[src/rtl/multicycle_control.sv]
// -----------------------------------------------------------------------------
// multicycle_control
//
// Main control FSM for a classic multicycle MIPS-style datapath. It walks each
// instruction through FETCH, DECODE and the execute/memory/writeback states for
// its class, and stalls in the memory states until the memory reports ready.
//
// Ports
//   clk          single clock, all state updates on the rising edge
//   reset        asynchronous, active-high; returns the FSM to FETCH at once
//   opcode[5:0]  instruction opcode from the IR, valid from DECODE onward
//   mem_ready    memory handshake, 1 = the access completes this cycle
//   PCWrite, PCWriteCond, IorD, MemRead, MemWrite, IRWrite,
//   MemtoReg, RegDst, RegWrite, ALUSrcA   datapath strobes / selects
//   ALUSrcB[1:0] 00 regB, 01 const 4, 10 sign-ext imm, 11 sign-ext imm<<2
//   ALUOp[2:0]   000 add, 001 sub, 010 decode from funct
//   PCSource[1:0] 00 ALU result, 01 ALUOut register, 10 jump target
//   illegal      one-cycle pulse in DECODE for an unsupported opcode
//   state[3:0]   current state encoding, for debug
// -----------------------------------------------------------------------------
module multicycle_control (
    input  logic       clk,
    input  logic       reset,
    input  logic [5:0] opcode,
    input  logic       mem_ready,
    output logic       PCWrite,
    output logic       PCWriteCond,
    output logic       IorD,
    output logic       MemRead,
    output logic       MemWrite,
    output logic       IRWrite,
    output logic       MemtoReg,
    output logic       RegDst,
    output logic       RegWrite,
    output logic       ALUSrcA,
    output logic [1:0] ALUSrcB,
    output logic [2:0] ALUOp,
    output logic [1:0] PCSource,
    output logic       illegal,
    output logic [3:0] state
);

    typedef enum logic [3:0] {
        FETCH  = 4'd0,
        DECODE = 4'd1,
        MEMADR = 4'd2,
        MEMRD  = 4'd3,
        MEMWB  = 4'd4,
        MEMWR  = 4'd5,
        EXEC   = 4'd6,
        ALUWB  = 4'd7,
        BRANCH = 4'd8,
        ADDIEX = 4'd9,
        ADDIWB = 4'd10,
        JUMP   = 4'd11
    } state_t;

    localparam logic [5:0] OP_RTYPE = 6'b000000;
    localparam logic [5:0] OP_LW    = 6'b100011;
    localparam logic [5:0] OP_SW    = 6'b101011;
    localparam logic [5:0] OP_BEQ   = 6'b000100;
    localparam logic [5:0] OP_ADDI  = 6'b001000;
    localparam logic [5:0] OP_J     = 6'b000010;

    state_t cur;

    // Opcode is one of the six instruction classes this controller executes.
    logic supported_op;
    assign supported_op = (opcode == OP_RTYPE) || (opcode == OP_LW) ||
                          (opcode == OP_SW)    || (opcode == OP_BEQ) ||
                          (opcode == OP_ADDI)  || (opcode == OP_J);

    // NOTE: state is updated with non-blocking assignments so every reader in
    // the same edge sees the pre-edge value; blocking here would race.
    always_ff @(posedge clk or posedge reset) begin
        if (reset) begin
            cur <= FETCH;
        end else begin
            case (cur)
                FETCH:  if (mem_ready) cur <= DECODE;
                DECODE: begin
                    case (opcode)
                        OP_RTYPE:     cur <= EXEC;
                        OP_LW, OP_SW: cur <= MEMADR;
                        OP_BEQ:       cur <= BRANCH;
                        OP_ADDI:      cur <= ADDIEX;
                        OP_J:         cur <= JUMP;
                        default:      cur <= FETCH;
                    endcase
                end
                MEMADR: cur <= (opcode == OP_LW) ? MEMRD : MEMWR;
                MEMRD:  if (mem_ready) cur <= MEMWB;
                MEMWB:  cur <= FETCH;
                MEMWR:  if (mem_ready) cur <= FETCH;
                EXEC:   cur <= ALUWB;
                ALUWB:  cur <= FETCH;
                BRANCH: cur <= FETCH;
                ADDIEX: cur <= ADDIWB;
                ADDIWB: cur <= FETCH;
                JUMP:   cur <= FETCH;
                // Unused codes 12-15 recover to FETCH.
                default: cur <= FETCH;
            endcase
        end
    end

    assign state = cur;

    // Outputs are Moore-decoded from the state; only the FETCH write strobes
    // look at mem_ready so the IR and PC are written exactly when the
    // instruction fetch completes. Since reset forces cur to FETCH
    // asynchronously, the FETCH decode also appears immediately on reset.
    //
    // NOTE: every output gets a default before the case so no path leaves a
    // signal unassigned; a missing default here would infer a latch.
    always_comb begin
        PCWrite     = 1'b0;
        PCWriteCond = 1'b0;
        IorD        = 1'b0;
        MemRead     = 1'b0;
        MemWrite    = 1'b0;
        IRWrite     = 1'b0;
        MemtoReg    = 1'b0;
        RegDst      = 1'b0;
        RegWrite    = 1'b0;
        ALUSrcA     = 1'b0;
        ALUSrcB     = 2'b00;
        ALUOp       = 3'b000;
        PCSource    = 2'b00;
        illegal     = 1'b0;

        case (cur)
            FETCH: begin
                MemRead = 1'b1;
                ALUSrcB = 2'b01;          // PC + 4
                IRWrite = mem_ready;
                PCWrite = mem_ready;
            end
            DECODE: begin
                ALUSrcB = 2'b11;          // precompute branch target
                illegal = ~supported_op;
            end
            MEMADR: begin
                ALUSrcA = 1'b1;
                ALUSrcB = 2'b10;
            end
            MEMRD: begin
                MemRead = 1'b1;
                IorD    = 1'b1;
            end
            MEMWB: begin
                RegWrite = 1'b1;
                MemtoReg = 1'b1;
            end
            MEMWR: begin
                MemWrite = 1'b1;
                IorD     = 1'b1;
            end
            EXEC: begin
                ALUSrcA = 1'b1;
                ALUOp   = 3'b010;
            end
            ALUWB: begin
                RegWrite = 1'b1;
                RegDst   = 1'b1;
            end
            BRANCH: begin
                ALUSrcA     = 1'b1;
                ALUOp       = 3'b001;
                PCWriteCond = 1'b1;
                PCSource    = 2'b01;
            end
            ADDIEX: begin
                ALUSrcA = 1'b1;
                ALUSrcB = 2'b10;
            end
            ADDIWB: begin
                RegWrite = 1'b1;
            end
            JUMP: begin
                PCWrite  = 1'b1;
                PCSource = 2'b10;
            end
            default: ;
        endcase
    end

endmodule

[config.mk]
export PLATFORM = asap7
export DESIGN_NAME = multicycle_control
export DESIGN_NICKNAME = d
export VERILOG_FILES = /design/src/rtl/multicycle_control.sv
export SDC_FILE = /design/constraint.sdc
export NUM_CORES = 1
export LEC_CHECK = 0
export BUFFER_PORTS_ARGS = -buffer_cell BUFx3_ASAP7_75t_R
export CORE_MARGIN = 3
export CORE_UTILIZATION = 48
export CORNER = TC
export DETAILED_ROUTE_END_ITERATION = 10
export PLACE_DENSITY = 0.8
export RECOVER_POWER = 25
export SLEW_MARGIN = 20
export SYNTH_ARGS = -nofsm -noshare
export SYNTH_HDL_FRONTEND = slang
export SYNTH_SLANG_ARGS = --single-unit
[constraint.sdc]
# times in ps, capacitances in fF
create_clock -name clk -period 270 [get_ports clk]
set_clock_uncertainty 10 [all_clocks]
set_input_delay 13.5 -clock clk [delete_from_list [all_inputs] [get_ports clk]]
set_output_delay 13.5 -clock clk [all_outputs]
set_load 0.5 [all_outputs]
# After elaboration in Yosys (flattened, before gate mapping)
# Cells that the tools add are included.
dict set report totals {
  output_inout_bits 22
  wordCells 55
  regBits 4
}
dict set report op_classes {
  muxes 20
  n_eq_ne 19
  bitwise_logic 1
  reduce_logical 14
}
# operator n
set op_table {}
lappend op_table {{case mux 4 bit (7 select lines)} 1}
lappend op_table {{case mux 4 bit (5 select lines)} 1}
lappend op_table {{equality test 4 x 3 -> 1 bit, second input constant} 4}
lappend op_table {{equality test 4 bit, second input constant} 4}
lappend op_table {{equality test 6 bit, second input constant} 2}
lappend op_table {{two-way mux 4 bit} 3}
lappend op_table {{two-way mux 1 bit} 10}
lappend op_table {{equality test 4 x 2 -> 1 bit, second input constant} 2}
lappend op_table {{case mux 2 bit (2 select lines)} 2}
lappend op_table {{OR reduction 2 bit} 4}
lappend op_table {{equality test 6 x 2 -> 1 bit, second input constant} 1}
lappend op_table {{equality test 6 x 3 -> 1 bit, second input constant} 1}
lappend op_table {{equality test 6 x 4 -> 1 bit, second input constant} 1}
lappend op_table {{logical NOT 6 bit} 1}
lappend op_table {{inequality test 2 bit, second input constant} 3}
lappend op_table {{case mux 2 bit (3 select lines)} 1}
lappend op_table {{logical OR 1 bit} 5}
lappend op_table {{equality test 4 x 1 -> 1 bit, second input constant} 1}
lappend op_table {{logical NOT 4 bit} 1}
lappend op_table {{OR reduction 4 bit} 1}
lappend op_table {{two-way mux 3 bit} 1}
lappend op_table {{AND reduction 3 bit} 1}
lappend op_table {{OR reduction 3 bit} 1}
lappend op_table {{case mux 1 bit (2 select lines)} 1}
lappend op_table {{NOT 1 bit} 1}

# Logic depth before layout (Yosys ltp)
dict set report logic_depth {
  ltp_word 8
  depth_mapped 5
  mapped_depth_nobuf 4
}

# Worst setup path before layout
# OpenSTA, ideal clock, no wires.
dict set report synth_timing {
  path_type {reg-to-reg}
  startpoint {register cur[2], in the netlist state[2]}
  endpoint {register cur[0], in the netlist state[0]}
  arrival_ps 174.5
  path_slack_ps 66.5
  path_stages_with_launch 5
  setup_ps 19.0
  period_less_slack_ps 203.5
  path_buffers 0
  cell_sequence {DFFASRHQNx1 > AND3x1 > AO31x2 > AO32x1 > AO21x1}
}
dict set report synth_between {
  elab_chain_len 3
  word_cells_on_any_way 12
  classes_between {eq/ne: 9; mux: 1; reduce/logical: 2}
}
# item line
set synth_lines {}
lappend synth_lines {{from (decl)} 65} ;# state_t cur;
lappend synth_lines {{from (signal assigned)} 91} ;# MEMADR: cur <= (opcode == OP_LW) ? MEMRD : MEMWR;
lappend synth_lines {{equality test 4 x 2 -> 1 bit (tied with other cells)} 79} ;# case (cur)
lappend synth_lines {{inequality test 2 bit (no line)} n/a}
lappend synth_lines {{AND reduction 3 bit (no line)} n/a}
# Several ways; a longest one is shown, not always the timed one.
# A chain may end at the register's enable or synchronous reset.

# Worst setup path after layout
dict set report layout_timing {
  startpoint {register cur[0], in the netlist state[0]}
  endpoint {output port RegWrite}
}
dict set report layout_between {
  elab_chain_len 3
  word_cells_on_any_way 5
  classes_between {eq/ne: 3; mux: 1; reduce/logical: 1}
}
# item line
set layout_lines {}
lappend layout_lines {{equality test 4 bit or equality test 4 x 3 -> 1 bit (tied branches)} 132} ;# case (cur)
lappend layout_lines {{OR reduction 3 bit (no line) *} n/a}
lappend layout_lines {{two-way mux 1 bit *} 132}
lappend layout_lines {{to (decl)} 34} ;# output logic RegWrite,
# Mark *: on every way between the ends. The rest lies on a longest branch, timed or not.

==> results.json <==
{
  "synth_top_area_share_pct": 16.33,
  "syn-cell-area_um2": 9.287,
  "synthCells": 85,
  "post_cts_resized": 0,
  "core_area_um2": 17.71,
  "ys_ff_latch": 4,
  "crit_fanout": 8,
  "instances_no_fill": 147,
  "r2r-end": "state[0]$_DFFE_PP0P_",
  "cts_sinks": 4,
  "r2r_slack_ps": 56,
  "finalSetupTns_ps": 0,
  "post-route-period-util_pct": 92.79,
  "max_freq_mhz": 3991,
  "synth.yosys.seq_area_share_pct": 16.33,
  "synth_area_per_cell_um2": 0.1093,
  "synth_area_leaders": "DFFASRHQNx1, AND3x1, OR3x1, BUFx2, AND2x2",
  "drtIter0Drc": 14,
  "worst_slew_pin_slew_ps": 74.15,
  "yosys_warnings": 1,
  "ios": 31,
  "post-place-ws_ps": 56.17,
  "grtUsageTotal_pct": 3.092,
  "dr.pass1.iters": 2,
  "die_y_um": 10.40,
  "grt_pass1_wl_um": 427,
  "drv_cap": 0,
  "gr-total-overflow": 0,
  "place_congestion": 0.5134,
  "syn_to_final_growth_pct": 37.53,
  "endpoint_kind": "output pin",
  "synth.distinct_cells": 26,
  "hold_violations": 0,
  "final_nets": 128,
  "vias": 897,
  "cts_setup_buffers": 0,
  "grt_pass1_vias": 831,
  "insertion_delay_ps": 35,
  "drive_gt1_share_pct": 52.14,
  "cts.htree.levels": 1,
  "port-buffer-count": 29,
  "dieArea_um2": 108.1,
  "fin_util_pct": 72.10,
  "dpl_cell_area_um2": 12.45,
  "grt_max_degree": 13,
  "final_cell_area_um2": 12.77,
  "hold_path_class": "input port to asynchronous set/reset pin",
  "rows": 15,
  "dp_cells": 142,
  "required_ps": 247,
  "final_cell_mix": "BUFx3, AND3x1, OR3x1, BUFx2, AND2x2",
  "fin_crit_ps": 250.5,
  "detail-route-antenna-nets": 0,
  "largest_reg_flops": 4,
  "status": "complete, no violations",
  "synthFlopType": "DFFASRHQNx1",
  "numCtsBuffers": 3,
  "worstSetupStartpointType": "flop",
  "initial_utilization_pct": 52.42,
  "crit_type": "flop to output pin",
  "setup_viol": 0,
  "rsz0062_at_grt": "no",
  "async_reset_ff_share_pct": 100.0,
  "yosys.area.top_type": "DFFASRHQNx1",
  "r2r-start": "state[2]$_DFFE_PP0P_",
  "setup_slack_ps": 19.46,
  "clk_pin_slew_worst_paths_ps": 10,
  "dieWidth_um": 10.40,
  "dpl.hpwl_um": 233.4,
  "critPathArrivalTime_ps": 227,
  "max_slew_margin_pct": 76.83,
  "reg2reg_depth": 4,
  "finalWirelength_um": 277,
  "wl_per_cell_um": 1.884,
  "antennaDiodeCount": 0,
  "leakage_nw": 12.53,
  "via_per_inst": 6.102,
  "clock-root-buffer": "BUFx2",
  "drc": 0,
  "cts_tree": "built",
  "peakVddDrop_v": 0.002759,
  "hold_buffers": 2,
  "powerDensity_nw_per_um2": 9509,
  "slew_violations": 0,
  "ctsLongestPathBuffers": 2,
  "final_common_cell": "BUFx3"
}
worst max-delay path, cell delays in order (launching register included):
cell and delay, ps:
DFFASRHQNx1 75, BUFx3 37, NOR2x1 16, AND3x1 29, AO21x1 18, BUFx3 16
report_power, final:
group	switching (W)	total [W]	internal (W)
clock	0.00000721	0.0000184	0.0000112
combinational	0.0000370	0.0000842	0.0000471
sequential	0.00000344	0.0000189	0.0000155
total	0.0000477	0.000121	0.0000737
worst max path at each step:
stage,startpoint,to,slack [ps],depth (start not counted)
after floorplan,state[2]$_DFFE_PP0P_,state[0]$_DFFE_PP0P_,67,4
after global placement,state[0]$_DFFE_PP0P_,PCWrite,59,5
after detailed placement,state[0]$_DFFE_PP0P_,RegWrite,56,5
after CTS,state[0]$_DFFE_PP0P_,RegWrite,18,5
after global routing,state[1]$_DFFE_PP0P_,RegWrite,9,5
final,state[0]$_DFFE_PP0P_,RegWrite,19,5
cells in the mapped netlist, drive strengths merged (2+ instances only):
cell type   n
BUF         9
OR3         7
OA211       3
XOR2        3
NOR2        3
NAND2       3
NOR3        2
OA21        4
INV         6
AO21        4
AO32        3
OR2         4
OAI21       2
OR4         3
AND3       12
DFFASRHQN   4
AND2        6
per-stage QoR:
stage          total power (W)  hold WS (ps)
2_1_floorplan       0.00007296        -9.045
3_3_place_gp         0.0001038         7.781
3_5_place_dp         0.0001042         8.258
4_1_cts              0.0001229         5.148
5_1_grt              0.0001277         7.809
6_report             0.0001215         6.465
layout make-up:
type                            count  area (um2)
Multi-Input combinational cell     64       6.648
Fill cell                         111       4.943
Timing Repair Buffer               35       3.003
Sequential cell                     4       1.516
Tap cell                           30      0.8748
Inverter                            6      0.2916
Clock buffer                        3      0.2187
Tie cell                            5      0.2187
cell families (layout without fill, tap and decap cells):
logic type	count (synthesis)	count (layout)	synth area share [%]
buffers and inverters	15	44	11.15
XOR/XNOR	3	3	5.181
flip-flops	4	4	16.33
other	2	5	0.9419
AO/OA/AOI/OAI	19	19	23.86
AND/OR/NAND/NOR	42	42	42.54
per-layer routing:
| layer | share of wire (%) | wire [um] | GRT usage [%] |
|---|---|---|---|
| M2 | 35 | 97 | 5.866 |
| M3 | 39 | 108 | 4.825 |
| M4 | 17 | 48 | 2.665 |
| M5 | 8.7 | 24 | 2.098 |
| M6 | 0 | 0 | 0 |
| M7 | 0 | 0 | 0 |
(Power assumes the default switching activity.)
